<file path="config.mk">
export PLATFORM = ihp-sg13g2
export DESIGN_NAME = mu0_control
export DESIGN_NICKNAME = d
export VERILOG_FILES = /design/src/rtl/mu0_pkg.sv /design/src/rtl/mu0_opdecode.sv /design/src/rtl/mu0_control.sv
export SDC_FILE = /design/constraint.sdc
export NUM_CORES = 1
export LEC_CHECK = 0
export BUFFER_PORTS_ARGS = -buffer_cell sg13g2_buf_2
export CORE_AREA = 20 20 83 86
export CTS_CLUSTER_SIZE = 4
export DETAILED_ROUTE_END_ITERATION = 10
export DIE_AREA = 0 0 103 106
export GPL_TIMING_DRIVEN = 0
export MAX_ROUTING_LAYER = Metal4
export PLACE_DENSITY = 0.68
export SLEW_MARGIN = 40
export SYNTH_ARGS = -nofsm -noshare
export SYNTH_HDL_FRONTEND = slang
export SYNTH_HIERARCHICAL = 1
export SYNTH_SLANG_ARGS = --single-unit
</file>
<file path="constraint.sdc">
create_clock -name CLOCK -period 1.06 [get_ports CLOCK]
set_input_delay 0.053 -clock CLOCK [delete_from_list [all_inputs] [get_ports CLOCK]]
set_output_delay 0.053 -clock CLOCK [all_outputs]
set_load 0.05 [all_outputs]
</file>
<file path="src/rtl/mu0_pkg.sv">
// Shared opcode numbering, controller state encoding and the decoded-opcode bundle
// used by the MU0 control unit and its opcode decoder.
package mu0_pkg;

  localparam int OP_LDA = 0;
  localparam int OP_STA = 1;
  localparam int OP_ADD = 2;
  localparam int OP_SUB = 3;
  localparam int OP_JMP = 4;
  localparam int OP_JMI = 5;
  localparam int OP_JEQ = 6;
  localparam int OP_STP = 7;
  localparam int OP_LDI = 8;
  localparam int OP_LSR = 10;
  localparam int OP_ASR = 11;

  typedef enum logic [2:0] {
    ST_FETCH = 3'd0,
    ST_EXEC1 = 3'd1,
    ST_EXEC2 = 3'd2,
    ST_SHIFT = 3'd3,
    ST_HALT  = 3'd4
  } state_t;

  typedef struct packed {
    logic lda;
    logic sta;
    logic add;
    logic sub;
    logic jmp;
    logic jmi;
    logic jeq;
    logic stp;
    logic ldi;
    logic lsr;
    logic asr;
    logic nop;
  } op_dec_t;

endpackage

</file>
<file path="src/rtl/mu0_opdecode.sv">
// One-hot decode of the MU0 opcode field; unassigned opcodes decode as NOP.
module mu0_opdecode
  import mu0_pkg::*;
#(
  parameter int OPC_W = 4
) (
  input  logic [OPC_W-1:0] opc,
  output op_dec_t          dec
);

  always_comb begin
    dec = '0;
    case (opc)
      OPC_W'(OP_LDA): dec.lda = 1'b1;
      OPC_W'(OP_STA): dec.sta = 1'b1;
      OPC_W'(OP_ADD): dec.add = 1'b1;
      OPC_W'(OP_SUB): dec.sub = 1'b1;
      OPC_W'(OP_JMP): dec.jmp = 1'b1;
      OPC_W'(OP_JMI): dec.jmi = 1'b1;
      OPC_W'(OP_JEQ): dec.jeq = 1'b1;
      OPC_W'(OP_STP): dec.stp = 1'b1;
      OPC_W'(OP_LDI): dec.ldi = 1'b1;
      OPC_W'(OP_LSR): dec.lsr = 1'b1;
      OPC_W'(OP_ASR): dec.asr = 1'b1;
      default:        dec.nop = 1'b1;
    endcase
  end

endmodule

</file>
<file path="src/rtl/mu0_control.sv">
// MU0 control FSM: sequences fetch, execute, multi-cycle shifts and halt,
// producing the datapath strobes combinationally from state, IR and status inputs.
//
// state | meaning
// FETCH | wait for instruction read, load IR on MEM_READY
// EXEC1 | first execute cycle; completes most instructions, first shift
// EXEC2 | operand read for LDA/ADD/SUB, waits on MEM_READY
// SHIFT | remaining shift cycles, counter holds shifts still to do
// HALT  | stopped until reset
module mu0_control
  import mu0_pkg::*;
#(
  parameter int DATA_W  = 16,
  parameter int OPC_W   = 4,
  parameter int SHAMT_W = 4
) (
  input  logic              CLOCK,
  input  logic              RESET_N,
  input  logic [DATA_W-1:0] IR,
  input  logic              EQ,
  input  logic              MI,
  input  logic              SKIP,
  input  logic              MEM_READY,
  output logic              FETCH,
  output logic              EXEC1,
  output logic              EXEC2,
  output logic              SHIFT,
  output logic              HALTED,
  output logic              IR_LOAD,
  output logic              Wren,
  output logic              MUX1,
  output logic              MUX3,
  output logic              EXTRA,
  output logic              PC_sload,
  output logic              PC_cnt_en,
  output logic              ACC_EN,
  output logic              ACC_LOAD,
  output logic              ACC_SHIFTIN,
  output logic              ADDSUB,
  output logic              MUX3_useAllBits
);

  state_t               state_q, state_d;
  logic [SHAMT_W-1:0]   cnt_q, cnt_d;
  op_dec_t              op;
  logic [SHAMT_W-1:0]   shamt;
  logic [SHAMT_W-1:0]   shamt_m1;
  logic                 shift_last;
  logic                 jump_go;
  logic                 unused_ir;

  mu0_opdecode #(.OPC_W(OPC_W)) u_opdecode (
    .opc (IR[DATA_W-1 -: OPC_W]),
    .dec (op)
  );

  assign shamt      = IR[SHAMT_W-1:0];
  // A zero shift count still performs one shift.
  assign shamt_m1   = (shamt == '0) ? '0 : shamt - SHAMT_W'(1);
  assign shift_last = (shamt_m1 == '0);
  assign jump_go    = (op.jmp | (op.jmi & MI) | (op.jeq & EQ)) & ~SKIP;
  assign unused_ir  = ^IR[DATA_W-OPC_W-1:SHAMT_W];

  assign FETCH  = (state_q == ST_FETCH);
  assign EXEC1  = (state_q == ST_EXEC1);
  assign EXEC2  = (state_q == ST_EXEC2);
  assign SHIFT  = (state_q == ST_SHIFT);
  assign HALTED = (state_q == ST_HALT);

  always_ff @(posedge CLOCK or negedge RESET_N) begin
    if (!RESET_N) begin
      state_q <= ST_FETCH;
      cnt_q   <= '0;
    end else begin
      state_q <= state_d;
      cnt_q   <= cnt_d;
    end
  end

  always_comb begin
    state_d         = state_q;
    cnt_d           = cnt_q;
    IR_LOAD         = 1'b0;
    Wren            = 1'b0;
    MUX1            = 1'b0;
    MUX3            = 1'b0;
    EXTRA           = 1'b0;
    PC_sload        = 1'b0;
    PC_cnt_en       = 1'b0;
    ACC_EN          = 1'b0;
    ACC_LOAD        = 1'b0;
    ACC_SHIFTIN     = 1'b0;
    ADDSUB          = 1'b0;
    MUX3_useAllBits = 1'b0;

    case (state_q)
      ST_FETCH: begin
        // Reset holds the state in FETCH, so gating here keeps every strobe low in reset.
        if (MEM_READY) begin
          IR_LOAD = RESET_N;
          state_d = ST_EXEC1;
        end
      end

      ST_EXEC1: begin
        if (op.lda | op.add | op.sub) begin
          MUX1    = 1'b1;
          EXTRA   = 1'b1;
          state_d = ST_EXEC2;
        end else if (op.sta) begin
          MUX1 = 1'b1;
          Wren = ~SKIP;
          if (MEM_READY) begin
            PC_cnt_en = 1'b1;
            state_d   = ST_FETCH;
          end
        end else if (op.jmp | op.jmi | op.jeq) begin
          PC_sload  = jump_go;
          PC_cnt_en = ~jump_go;
          state_d   = ST_FETCH;
        end else if (op.stp) begin
          if (SKIP) begin
            PC_cnt_en = 1'b1;
            state_d   = ST_FETCH;
          end else begin
            state_d = ST_HALT;
          end
        end else if (op.ldi) begin
          MUX3      = 1'b1;
          ACC_EN    = ~SKIP;
          ACC_LOAD  = ~SKIP;
          PC_cnt_en = 1'b1;
          state_d   = ST_FETCH;
        end else if (op.lsr | op.asr) begin
          if (SKIP) begin
            PC_cnt_en = 1'b1;
            state_d   = ST_FETCH;
          end else begin
            ACC_EN          = 1'b1;
            MUX3_useAllBits = 1'b1;
            ACC_SHIFTIN     = op.asr & MI;
            cnt_d           = shamt_m1;
            if (shift_last) begin
              PC_cnt_en = 1'b1;
              state_d   = ST_FETCH;
            end else begin
              state_d = ST_SHIFT;
            end
          end
        end else begin
          PC_cnt_en = 1'b1;
          state_d   = ST_FETCH;
        end
      end

      ST_EXEC2: begin
        // Operand address stays selected until the read completes.
        MUX1 = 1'b1;
        if (MEM_READY) begin
          PC_cnt_en       = 1'b1;
          ACC_EN          = ~SKIP;
          ACC_LOAD        = ~SKIP;
          ADDSUB          = op.add & ~SKIP;
          MUX3            = op.lda;
          MUX3_useAllBits = op.lda;
          state_d         = ST_FETCH;
        end
      end

      ST_SHIFT: begin
        ACC_EN          = 1'b1;
        MUX3_useAllBits = 1'b1;
        ACC_SHIFTIN     = op.asr & MI;
        cnt_d           = cnt_q - SHAMT_W'(1);
        if (cnt_q <= SHAMT_W'(1)) begin
          PC_cnt_en = 1'b1;
          cnt_d     = '0;
          state_d   = ST_FETCH;
        end
      end

      ST_HALT: begin
        state_d = ST_HALT;
      end

      default: begin
        state_d = ST_FETCH;
        cnt_d   = '0;
      end
    endcase
  end

endmodule

</file>
### After elaboration in Yosys (flattened, before gate mapping)

Index checks and enable logic that the tools add are counted.

* $add $sub $neg: 2
* magnitude comparators: 1
* equality and inequality tests: 23
* muxes and demuxes: 98
* bitwise gates (word level): 15
* reduce and logical (&&, ||, !) cells: 7

Operators by type and width (number)
* $mux W1: 68
* $mux W4: 9
* $mux W3: 10
* $eq A4 B3 Y1 const B: 4
* $pmux W3 S5: 1
* $ne A2 B2 Y1 const B: 7
* $eq A4 B4 Y1 const B: 3
* $logic_not A4 Y1: 3
* $pmux W4 S3: 1
* $pmux W1 S3: 3
* $eq A4 B2 Y1 const B: 2
* $pmux W1 S2: 4
* $reduce_and A8 Y1: 1
* $sub A4 B1 Y4 const B: 2
* $or A1 B1 Y1: 7
* $eq A3 B2 Y1 const B: 2
* $and A1 B1 Y1: 5
* $eq A4 B1 Y1 const B: 1
* $le A4 B1 Y1 const B: 1
* $mux W2: 2
* $ne A2 B1 Y1 const B: 2
* $eq A3 B1 Y1 const B: 1
* $eq A3 B3 Y1 const B: 1
* $logic_not A3 Y1: 1
* other kinds (3): 5

* bits in registers: 7
* output and inout port bits: 17
* word-level logic and storage cells: 148

### Depth between registers and ports, before layout

Gate-level depths: netlist of run 1.

* depth after elaboration: 12
* depth in mapped cells: 8
* depth with buffers taken out: 7

### By module

Netlist of run 1, hierarchy kept.

Modules (own cells, without submodules)
* mu0_control: instances 1, cells each 110, area each 1322.5 µm²
* mu0_opdecode: instances 1, cells each 19, area each 212.3 µm²

### Worst setup path after synthesis of run 1

Ideal clock, no wire load.

* path type: flip-flop to output port
* start point: register state_q[1]
* end point: output port ACC_EN
* data arrival time: 1785 ps
* path slack: -778 ps
* stages on the path, launching flop included: 6
* path buffers: 0
* path through: dfrbpq_1 -> inv_1 -> nor3_1 -> nand2_1 -> a21oi_1 -> nand2b_1

* word-level cells in the longest chain between the ends: 2
* elaborated cells between the ends (all ways): 4

Ends and longest elaborated chain
* from (decl): RTL line mu0_control.sv:43 `state_t state_q, state_d;`
* from (signal assigned): RTL line mu0_control.sv:75 `state_q <= state_d;`
* $eq A3 B2 Y1
* via EXEC2: RTL line mu0_control.sv:26 `output logic EXEC2,`
* $pmux W1 S3: RTL line mu0_control.sv:96 `case (state_q)`
* to (decl): RTL line mu0_control.sv:36 `output logic ACC_EN,`

The timed path passes the listed nets, and every way through them passes these cells.

### Worst setup path after layout of run 1

* start point: register state_q[0]
* end point: output port PC_sload

* word-level cells in the longest chain between the ends: 2

Ends and longest elaborated chain
* $eq A3 B1 Y1: RTL line mu0_control.sv:96
* $mux W1: RTL line mu0_control.sv:96
* to (decl): RTL line mu0_control.sv:34 `output logic PC_sload,`

No other way between the ends.

==> metrics.txt, run 1 <==
status=finished, violations left; failing checks=negative setup slack; crit path DAT=1.16 ns; DP HPWL=3.194 mm; die height=106 µm; Final Power=1.609 mW; max-fanout violation count=0; Routed Metal4 length=147 µm; Starting Density=0.4000; Placement Rows=16; Hold Path Cell Cnt=3; Num CTS Buffers=3; LEAKAGE=100.6 nW; register area=approximately 350 µm²; tap cells=0; I/O Buffers=30; CTS tree=built; worst setup slack after layout=-0.1490 ns; Syn Inst Count=126; Area Growth Syn to Fin=65.02%; via count=1,148; number of synthesis warnings=4; gr usage total=0.08216; Power Dens Cells=645.8 nW/µm²; WL final=between 4 and 5 mm; Metal3 routed WL=about 1.8 mm; worst hold path class=input pin to flip-flop; max-cap violations=0; post-route ant nets=0; initial antenna violation count=0; Die ar.=10,920 µm²; Clock Latency Late Sink=0.16 ns; cell area after synthesis=1510 µm²; Sink Count=7; number of global-route vias before repair=roughly 1.1k; hold_buf cts=0; largest net degree at the start of global routing=9; Worst setup SP type=flip-flop; Ant. Diodes=0; Starting DRT DRC Count=77; syn nets=148; Worst-path clk slew=around 0.050 ns; DR top layer=Metal4; syn_area_per_cell=11.98 µm²; Final Cycle Share=1.141; DR vias/cell=just over 6; Die W=between 100 and 150 µm; first-pass GRT wire length=7.063 mm; CP Max Fanout=3; Critical Path RT=a little over 1 ns; R2R cell count=9; H-Tree Depth=1; Final Critical Period=1.209 ns; Crit Path Class=flip-flop to output port; Pins Over Slew Limit=0; I/O Pins=39; Max Fclk=827.1 MHz; worst vdd ir=2748 µV; final setup fails=16; placer congestion estimate=0.6477; Clock Skew=0.008208 ns; Critical Path End Type=output port; RSZ-0062 raised after global routing=true; Rel. slew slack=0.8881; CTS root buffer=buf_2; Metal2 wire length=2.662 mm; core area=3774 µm²; drt first pass iters=4; share of cells above drive strength 1=0.4579; Avg WL per Cell=roughly 24 µm; DRC Markers=0; Final Hold Fails=0; worst-case clock buffer depth=2; nets@finish=213; fill count=205; Remaining Overflow, GRT=0; area of the multi-input gates=1232 µm²; Slew @ Worst Pin=0.2806 ns; Worst Hold Slack=0.08578 ns
[final cells by class]
type / instances / share of cell area
Clock inverter: 1 / 0.002185
Inverter: 8 / 0.02039
Multi-Input combinational cell: 109 / 0.4945
Buffer: 1 / 0.009468
Sequential cell: 7 / 0.1391
Timing Repair Buffer: 61 / 0.3234
Clock buffer: 3 / 0.01092
[placed cells by master, fill, tap and decap left out, types with 3 or more instances in the layout]
| cell | instances |
|---|---|
| a21oi_1 | 5 |
| a21oi_2 | 3 |
| a22oi_1 | 4 |
| buf_1 | 19 |
| buf_2 | 23 |
| buf_4 | 6 |
| buf_8 | 16 |
| dfrbpq_1 | 5 |
| inv_1 | 7 |
| nand2_1 | 5 |
| nand2_2 | 4 |
| nand2b_1 | 8 |
| nand2b_2 | 4 |
| nand3_1 | 5 |
| nand3b_1 | 4 |
| nor2_1 | 11 |
| nor2_2 | 6 |
| nor3_1 | 9 |
| nor3_2 | 16 |
| o21ai_1 | 6 |
| or2_1 | 3 |
[repair_timing]
action / 4_1_cts / 5_1_grt
setup buffers: 23 / 8
pin swaps: 18 / 13
resized for setup: 39 / 24
endpoints found under the setup margin: 21 / 22
[power breakdown]
part,internal [mW],switching (mW)
sequential,0.466,0.0547
combinational,0.445,0.518
clock,0.0588,0.0667
[worst max-delay path, stage by stage (launching register included)]
cell and delay [ns]:
dfrbpq_2 0.21, buf_8 0.07, nor2b_2 0.11, nand3_1 0.15
buf_2 0.13, buf_1 0.07, nor3_2 0.13, buf_8 0.13
[through the flow]
| stage | instances | utilization | setup slack, ns | cell area, µm² | TNS (ns) |
|---|---|---|---|---|---|
| floorplan | 126 | - | -0.2321 | 1609 | -1.277 |
| global placement | 156 | 0.4986 | -0.2187 | 1882 | -1.290 |
| detailed placement | 158 | 0.5024 | -0.3504 | 1896 | -3.029 |
| CTS | 184 | 0.6082 | -0.1259 | 2295 | -0.7303 |
| global route | 190 | 0.6601 | -0.2045 | 2491 | -2.420 |
| finish | 190 | 0.6601 | -0.1490 | 2491 | -1.426 |
[registers in the layout, summed over array words and instances, names as in the netlist]
signal	flops
cnt_q	4
state_q	3
[per-layer routing]
| layer | up-vias | track usage |
|---|---|---|
| Metal3 | 29 | 0.07406 |
| Metal5 | - | - |
| Metal2 | 537 | 0.1743 |
| Metal1 | 582 | - |
| Metal4 | 0 | 0.001379 |
[path summary, 6_finish.rpt]
kind	slack, ns	end	start
worst min-delay path	0.09	cnt_q[3]	IR[3]
worst max register to register	-0.12	cnt_q[2]	state_q[0]
worst min register to register	0.29	cnt_q[3]	cnt_q[3]
worst max-delay path	-0.15	PC_sload	state_q[0]
min in group asynchronous	0.14	state_q[0]	RESET_N
max in group asynchronous	0.89	cnt_q[0]	RESET_N
Power figures use the tool's default switching activity.
==> run 2, diff against run 1 <==
--- a/config.mk
+++ b/config.mk
@@ -5,14 +5,16 @@
 export SDC_FILE = /design/constraint.sdc
 export NUM_CORES = 1
 export LEC_CHECK = 0
+export ABC_AREA = 1
 export BUFFER_PORTS_ARGS = -buffer_cell sg13g2_buf_2
-export CORE_AREA = 20 20 83 86
+export CELL_PAD_IN_SITES_DETAIL_PLACEMENT = 0
+export CELL_PAD_IN_SITES_GLOBAL_PLACEMENT = 1
+export CORE_MARGIN = 20
+export CORE_UTILIZATION = 32
 export CTS_CLUSTER_SIZE = 4
 export DETAILED_ROUTE_END_ITERATION = 10
-export DIE_AREA = 0 0 103 106
-export GPL_TIMING_DRIVEN = 0
 export MAX_ROUTING_LAYER = Metal4
-export PLACE_DENSITY = 0.68
+export PLACE_DENSITY_LB_ADDON = 0.1
 export SLEW_MARGIN = 40
 export SYNTH_ARGS = -nofsm -noshare
 export SYNTH_HDL_FRONTEND = slang
==> run 2 against run 1 <==
First-iteration DRC count fell by 44%. Total power up 23%. Clock power increased by 33%. Fmax increased by 14%. Critical endpoint is now MUX3_useAllBits. Sequential share of layout area grew 0.43 points. Core utilization shrank 16 points. The flow still finishes with violations (negative setup slack).
==> metrics.txt, run 2 <==
die height=111.5 µm (+5.2%); Area Growth Syn to Fin=48.45%; DRC Markers=0 (unchanged); Max Fclk=940.9 MHz (+14%); DP HPWL=3.513 mm (+10%); LEAKAGE=160.3 nW (+59%); first-pass GRT wire length=7.070 mm (about the same); Reg with most FFs=cnt_q; Avg WL per Cell=19.12 µm (-21%); Final Cycle Share=1.003 (-0.1379); number of global-route vias before repair=1,169 (+8.3%); Die ar.=12,440 µm² (+14%); Starting Density=0.3386 (-0.06141); Remaining Overflow, GRT=0 (unchanged); WL final=4.264 mm (-7.4%); Syn Inst Count=158 (+25%); setup tns final=-0.002776 ns (+1.423 ns); Ant. Diodes=0 (unchanged); final setup fails=1 (-15); I/O Pins=39 (unchanged); syn nets=180 (+22%); max reg flops=4 (unchanged); Worst-path clk slew=0.03 ns (-0.02 ns); gr usage total=0.06944 (-0.01272); initial antenna violation count=0 (unchanged); RSZ-0062 raised after global routing=true; area of the multi-input gates=1246 µm² (+1.2%); Final Critical Period=1.063 ns (-0.1462 ns); core area=4834 µm² (+28%); Starting DRT DRC Count=43 (-44%); Clock Latency Late Sink=0.16 ns (about the same); cell area after synthesis=1637 µm² (+8.4%); I/O Buffers=30 (unchanged); Largest regs=cnt_q x4, state_q x3; via count=1,149 (+0.087%); max-cap violations=0 (unchanged); fill count=331 (+61%); Num CTS Buffers=3 (unchanged); CTS root buffer=buf_4; most frequent cells in the layout=nand2_1, buf_2, buf_1; number of synthesis warnings=4 (unchanged); drt first pass iters=4 (unchanged); commonest non-fill, non-tap cell in the layout=nand2_1; share of cells above drive strength 1=0.4215 (-0.03637); Critical Path End Type=output port; worst hold path class=input pin to flip-flop; register area=348.4 µm² (+0.52%); Slew @ Worst Pin=0.1904 ns (-0.09019 ns); Worst setup SP type=flip-flop; tap cells=0 (unchanged); H-Tree Depth=1 (unchanged); placer congestion estimate=0.6261 (-3.3%); Rel. slew slack=0.9241 (+0.03597); syn_area_per_cell=10.36 µm² (-14%); Setup WS pre-CTS=0.0005891 ns (+0.3510 ns); worst setup slack after layout=-0.002776 ns (+0.1462 ns); max-fanout violation count=0 (unchanged); CTS tree=built; largest net degree at the start of global routing=9 (unchanged); Sink Count=7 (unchanged); Power Dens Cells=817.1 nW/µm² (+27%); Clock Skew=0.002791 ns (-0.005417 ns); DR vias/cell=5.152 (-15%); nets@finish=246 (+15%); Final Hold Fails=0 (unchanged); Die W=111.5 µm (+8.3%); worst vdd ir=6433 µV (+130%); post-route ant nets=0 (unchanged); CP Max Fanout=5 (+2); Critical Path RT=1.01 ns (about the same); worst-case clock buffer depth=2 (unchanged); Crit Path Class=flip-flop to output port; failing checks=negative setup slack; Placement Rows=18 (+2); crit path DAT=1.01 ns (-0.15 ns); Pins Over Slew Limit=0 (unchanged); hold_buf cts=0 (unchanged); status=finished, violations left
run 2: worst max-delay path, cell delays in order, from the launching register on:
cell	delay (ns)
dfrbpq_2	0.21
buf_1	0.09
nor3_2	0.13
nand2_2	0.11
nor2_2	0.07
a21oi_2	0.08
nand2_2	0.04
buf_4	0.12
run 2: timing repair:
action | 4_1_cts | 5_1_grt
pin swaps | 6 | 10
setup buffers | 5 | 8
gates cloned | 0 | 0
endpoints found under the setup margin | 7 | 14
gates resized for setup | 14 | 29
run 2: cell type report:
class                           instances  share of cell area
Clock inverter                          1            0.002240
Multi-Input combinational cell        128              0.5131
Timing Repair Buffer                   61              0.2584
Inverter                               23             0.06497
Sequential cell                         7              0.1434
Clock buffer                            3             0.01792
run 2: where the power goes:
| part | switching (mW) | internal, mW |
|---|---|---|
| clock | 0.0615 | 0.106 |
| combinational | 0.778 | 0.482 |
| sequential | 0.0619 | 0.497 |
run 2: worst paths after layout:
path	start	end	slack, ns	cells past startpoint
max in group asynchronous	RESET_N	cnt_q[2]	0.89	1
min reg2reg	cnt_q[2]	cnt_q[2]	0.30	2
max	state_q[2]	MUX3_useAllBits	-0.003	7
min in group asynchronous	RESET_N	state_q[1]	0.14	1
min	MEM_READY	state_q[0]	0.09	3
max reg2reg	state_q[0]	cnt_q[1]	0.03	9
run 2: per-layer routing:
metal | GRT usage | wire [µm] | vias to the layer above
Metal1 | - | - | 634
Metal2 | 0.1384 | 2511 | 501
Metal3 | 0.06981 | 1669 | 14
Metal4 | 0 | 83 | 0
Metal5 | - | 0 | -
run 2: through the flow:
step                      total power [mW]  hold WS [ns]  utilization  instance area, µm²  cells
after detailed placement             1.609        0.2598       0.4321                2088    207
after global placement               1.602        0.2546       0.4321                2088    207
after global routing                 2.115        0.1090       0.5026                2429    223
final                                1.985       0.09332       0.5026                2429    223
after floorplan                      1.292        0.1500            -                1671    158
after CTS                            1.867       0.08739       0.4666                2255    216
==> run 3, diff against run 2 <==
--- a/config.mk
+++ b/config.mk
@@ -10,7 +10,7 @@
 export CELL_PAD_IN_SITES_DETAIL_PLACEMENT = 0
 export CELL_PAD_IN_SITES_GLOBAL_PLACEMENT = 1
 export CORE_MARGIN = 20
-export CORE_UTILIZATION = 32
+export CORE_UTILIZATION = 36
 export CTS_CLUSTER_SIZE = 4
 export DETAILED_ROUTE_END_ITERATION = 10
 export MAX_ROUTING_LAYER = Metal4
==> constraint.sdc (replaced) <==
create_clock -name CLOCK -period 1.15 [get_ports CLOCK]
set_input_delay 0.0575 -clock CLOCK [delete_from_list [all_inputs] [get_ports CLOCK]]
set_output_delay 0.0575 -clock CLOCK [all_outputs]
set_load 0.05 [all_outputs]
==> run 3 against run 2 <==
The flow now finishes without violations. Total power is 18% lower. Clock-buffer cell count stayed put. Via count is 6.9% lower. Cell count is 7.6% lower. Hold slack better by 0.020 ns. Critical path depth is 2 higher. Clock skew hardly changed. First-iteration DRC count is 67% higher. Sequential share of layout area is 1.7 points higher. Non-clock buffer count is 17 lower. Global-route usage hardly changed. Critical path type unchanged. Highest routed layer unchanged.
==> metrics.txt, run 3 (synthesis gave the netlist of run 2 again) <==
status=finished, final reports clean; Largest regs=cnt_q x4, state_q x3; Starting DRT DRC Count=72 (+67%); RSZ-0062 raised after global routing=true; worst vdd ir=21,750 µV (+240%); R2R setup slack=0.09 ns (+0.06 ns); core area=4318 µm² (-11%); Avg WL per Cell=19.17 µm (+0.23%); DP HPWL=3.321 mm (-5.5%); max-cap violations=0 (unchanged); R2R cell count=9 (unchanged); Max Fclk=901.2 MHz; post-route ant nets=0 (unchanged); Final Critical Period=1.110 ns; largest net degree at the start of global routing=9 (unchanged); gr usage total=0.06919 (-0.0002514); Seq pwr share=0.313 (+0.032); Worst Setup EP=ACC_EN; most frequent cells in the layout=nand2_1, buf_2, nor2_1; reg2reg start=state_q[0]; Remaining Overflow, GRT=0 (unchanged); Crit Path Class=flip-flop to output port; DRC Markers=0 (unchanged); max-fanout violation count=0 (unchanged); Critical Path RT=1.09 ns (+0.08 ns); Slew @ Worst Pin=0.1952 ns (+0.004870 ns); Final Hold Fails=0 (unchanged); DR vias/cell=5.194 (+0.81%); CP Max Fanout=3 (-2); final setup fails=0 (-1); Pins Over Slew Limit=0 (unchanged); Area Growth Syn to Fin=31.71%; max reg flops=4 (unchanged); Worst Hold Slack=0.1131 ns (+0.01980 ns); Power Dens Cells=755.2 nW/µm² (-7.6%); Die ar.=11,540 µm² (-7.2%); Worst setup SP type=flip-flop; I/O Pins=39 (unchanged); initial antenna violation count=0 (unchanged); worst hold path class=input pin to flip-flop; WL final=3.948 mm (-7.4%); die height=107.4 µm (-3.7%); Num CTS Buffers=3 (unchanged); first-pass GRT wire length=6.422 mm (-9.2%); hold_buf cts=0 (unchanged); tap cells=0 (unchanged); Clock Skew=0.002636 ns (-0.0001546 ns); drt first pass iters=4 (unchanged); commonest non-fill, non-tap cell in the layout=nand2_1; Switching Fraction=0.4765 (+0.02275); Die W=107.4 µm (-3.7%); Final Power=1.628 mW (-18%); Final Cycle Share=0.9649; Starting Density=0.3790 (+0.04040); fill count=299 (-9.7%); nets@finish=229 (-6.9%); Cell Int Power=0.8520 mW (-21%); crit path DAT=1.05 ns (+0.04 ns); I/O Buffers=30 (unchanged); Placement Rows=17 (-1); Ant. Diodes=0 (unchanged); share of cells above drive strength 1=0.3495 (-0.07201); Critical Path End Type=output port; placer congestion estimate=0.6405 (+2.3%); LEAKAGE=141.9 nW (-11%); Comb power frac=0.618 (-0.016); H-Tree Depth=1 (unchanged); crit path from=state_q[0]; Clock Latency Late Sink=0.15 ns (about the same); worst-case clock buffer depth=2 (unchanged); CTS root buffer=buf_2; via count=1,070 (-6.9%); P_sw=0.7757 mW (-14%); Rel. slew slack=0.9221 (-0.001942); Clk pwr share=0.069 (-0.015); Reg with most FFs=cnt_q; area of the multi-input gates=1179 µm² (-5.4%); number of global-route vias before repair=1,147 (-1.9%); setup tns final=0 ns (+0.002776 ns); Sink Count=7 (unchanged); register area=346.6 µm² (-0.52%); Worst-path clk slew=0.05 ns (+0.02 ns); CTS tree=built; R2R Path End=cnt_q[2]
run 3: metal layers:
layer	wire length (µm)	GRT usage	up-vias	part of all wire
Metal5	0	-	-	0
Metal4	14	0	0	0.0035
Metal3	1795	0.08098	6	0.45
Metal2	2138	0.1227	466	0.54
Metal1	-	-	598	-
run 3: how the worst min path moves through the flow:
| stage | startpoint | to | slack, ns | cells past startpoint |
|---|---|---|---|---|
| finish | MEM_READY | state_q[0] | 0.11 | 3 |
| floorplan | RESET_N | cnt_q[0] | 0.15 | 0 |
| CTS | MEM_READY | state_q[0] | 0.10 | 3 |
| global placement | MEM_READY | state_q[0] | 0.26 | 3 |
| global route | MEM_READY | state_q[0] | 0.10 | 3 |
| detailed placement | MEM_READY | state_q[0] | 0.27 | 3 |
run 3: repair_timing:
action	4_1_cts	5_1_grt
setup endpoints to repair	5	7
pin swaps	1	5
setup buffers	4	5
resized for setup	7	14
run 3: worst max-delay path, cell delays in order, from the launching register on:
cell	delay [ns]
dfrbpq_2	0.21
inv_4	0.03
nor2_2	0.07
nand2_2	0.07
nor2_2	0.08
nand4_1	0.15
nand2_1	0.09
nand2_2	0.07
nand2_2	0.05
buf_8	0.09
run 3: area by class of cell:
class,instances,area share
inverters,23,0.07323
multi-input cells,128,0.5471
flip-flops and latches,7,0.1608
clock inverters,1,0.002525
repair buffers,44,0.2037
clock buffers,3,0.01263
run 3: per-stage QoR:
| step | util | area [µm²] | cells | setup slack, ns |
|---|---|---|---|---|
| after floorplan | - | 1644 | 158 | -0.04661 |
| final | 0.4992 | 2156 | 206 | 0.04038 |
| after global routing | 0.4992 | 2156 | 206 | -0.07306 |
| after global placement | 0.4538 | 1960 | 194 | 0.05951 |
| after CTS | 0.4765 | 2058 | 202 | 0.006248 |
| after detailed placement | 0.4538 | 1960 | 194 | 0.04294 |
run 3: power by group through the flow:
| stage | Sequential, mW | Clock, mW | Combinational [mW] |
|---|---|---|---|
| 6_report | 0.509 | 0.112 | 1.01 |
| 5_1_grt | 0.516 | 0.126 | 1.10 |
| 4_1_cts | 0.507 | 0.115 | 0.963 |
| 3_5_place_dp | 0.511 | 0 | 0.908 |
| 3_3_place_gp | 0.511 | 0 | 0.902 |
| 2_1_floorplan | 0.496 | 0 | 0.669 |
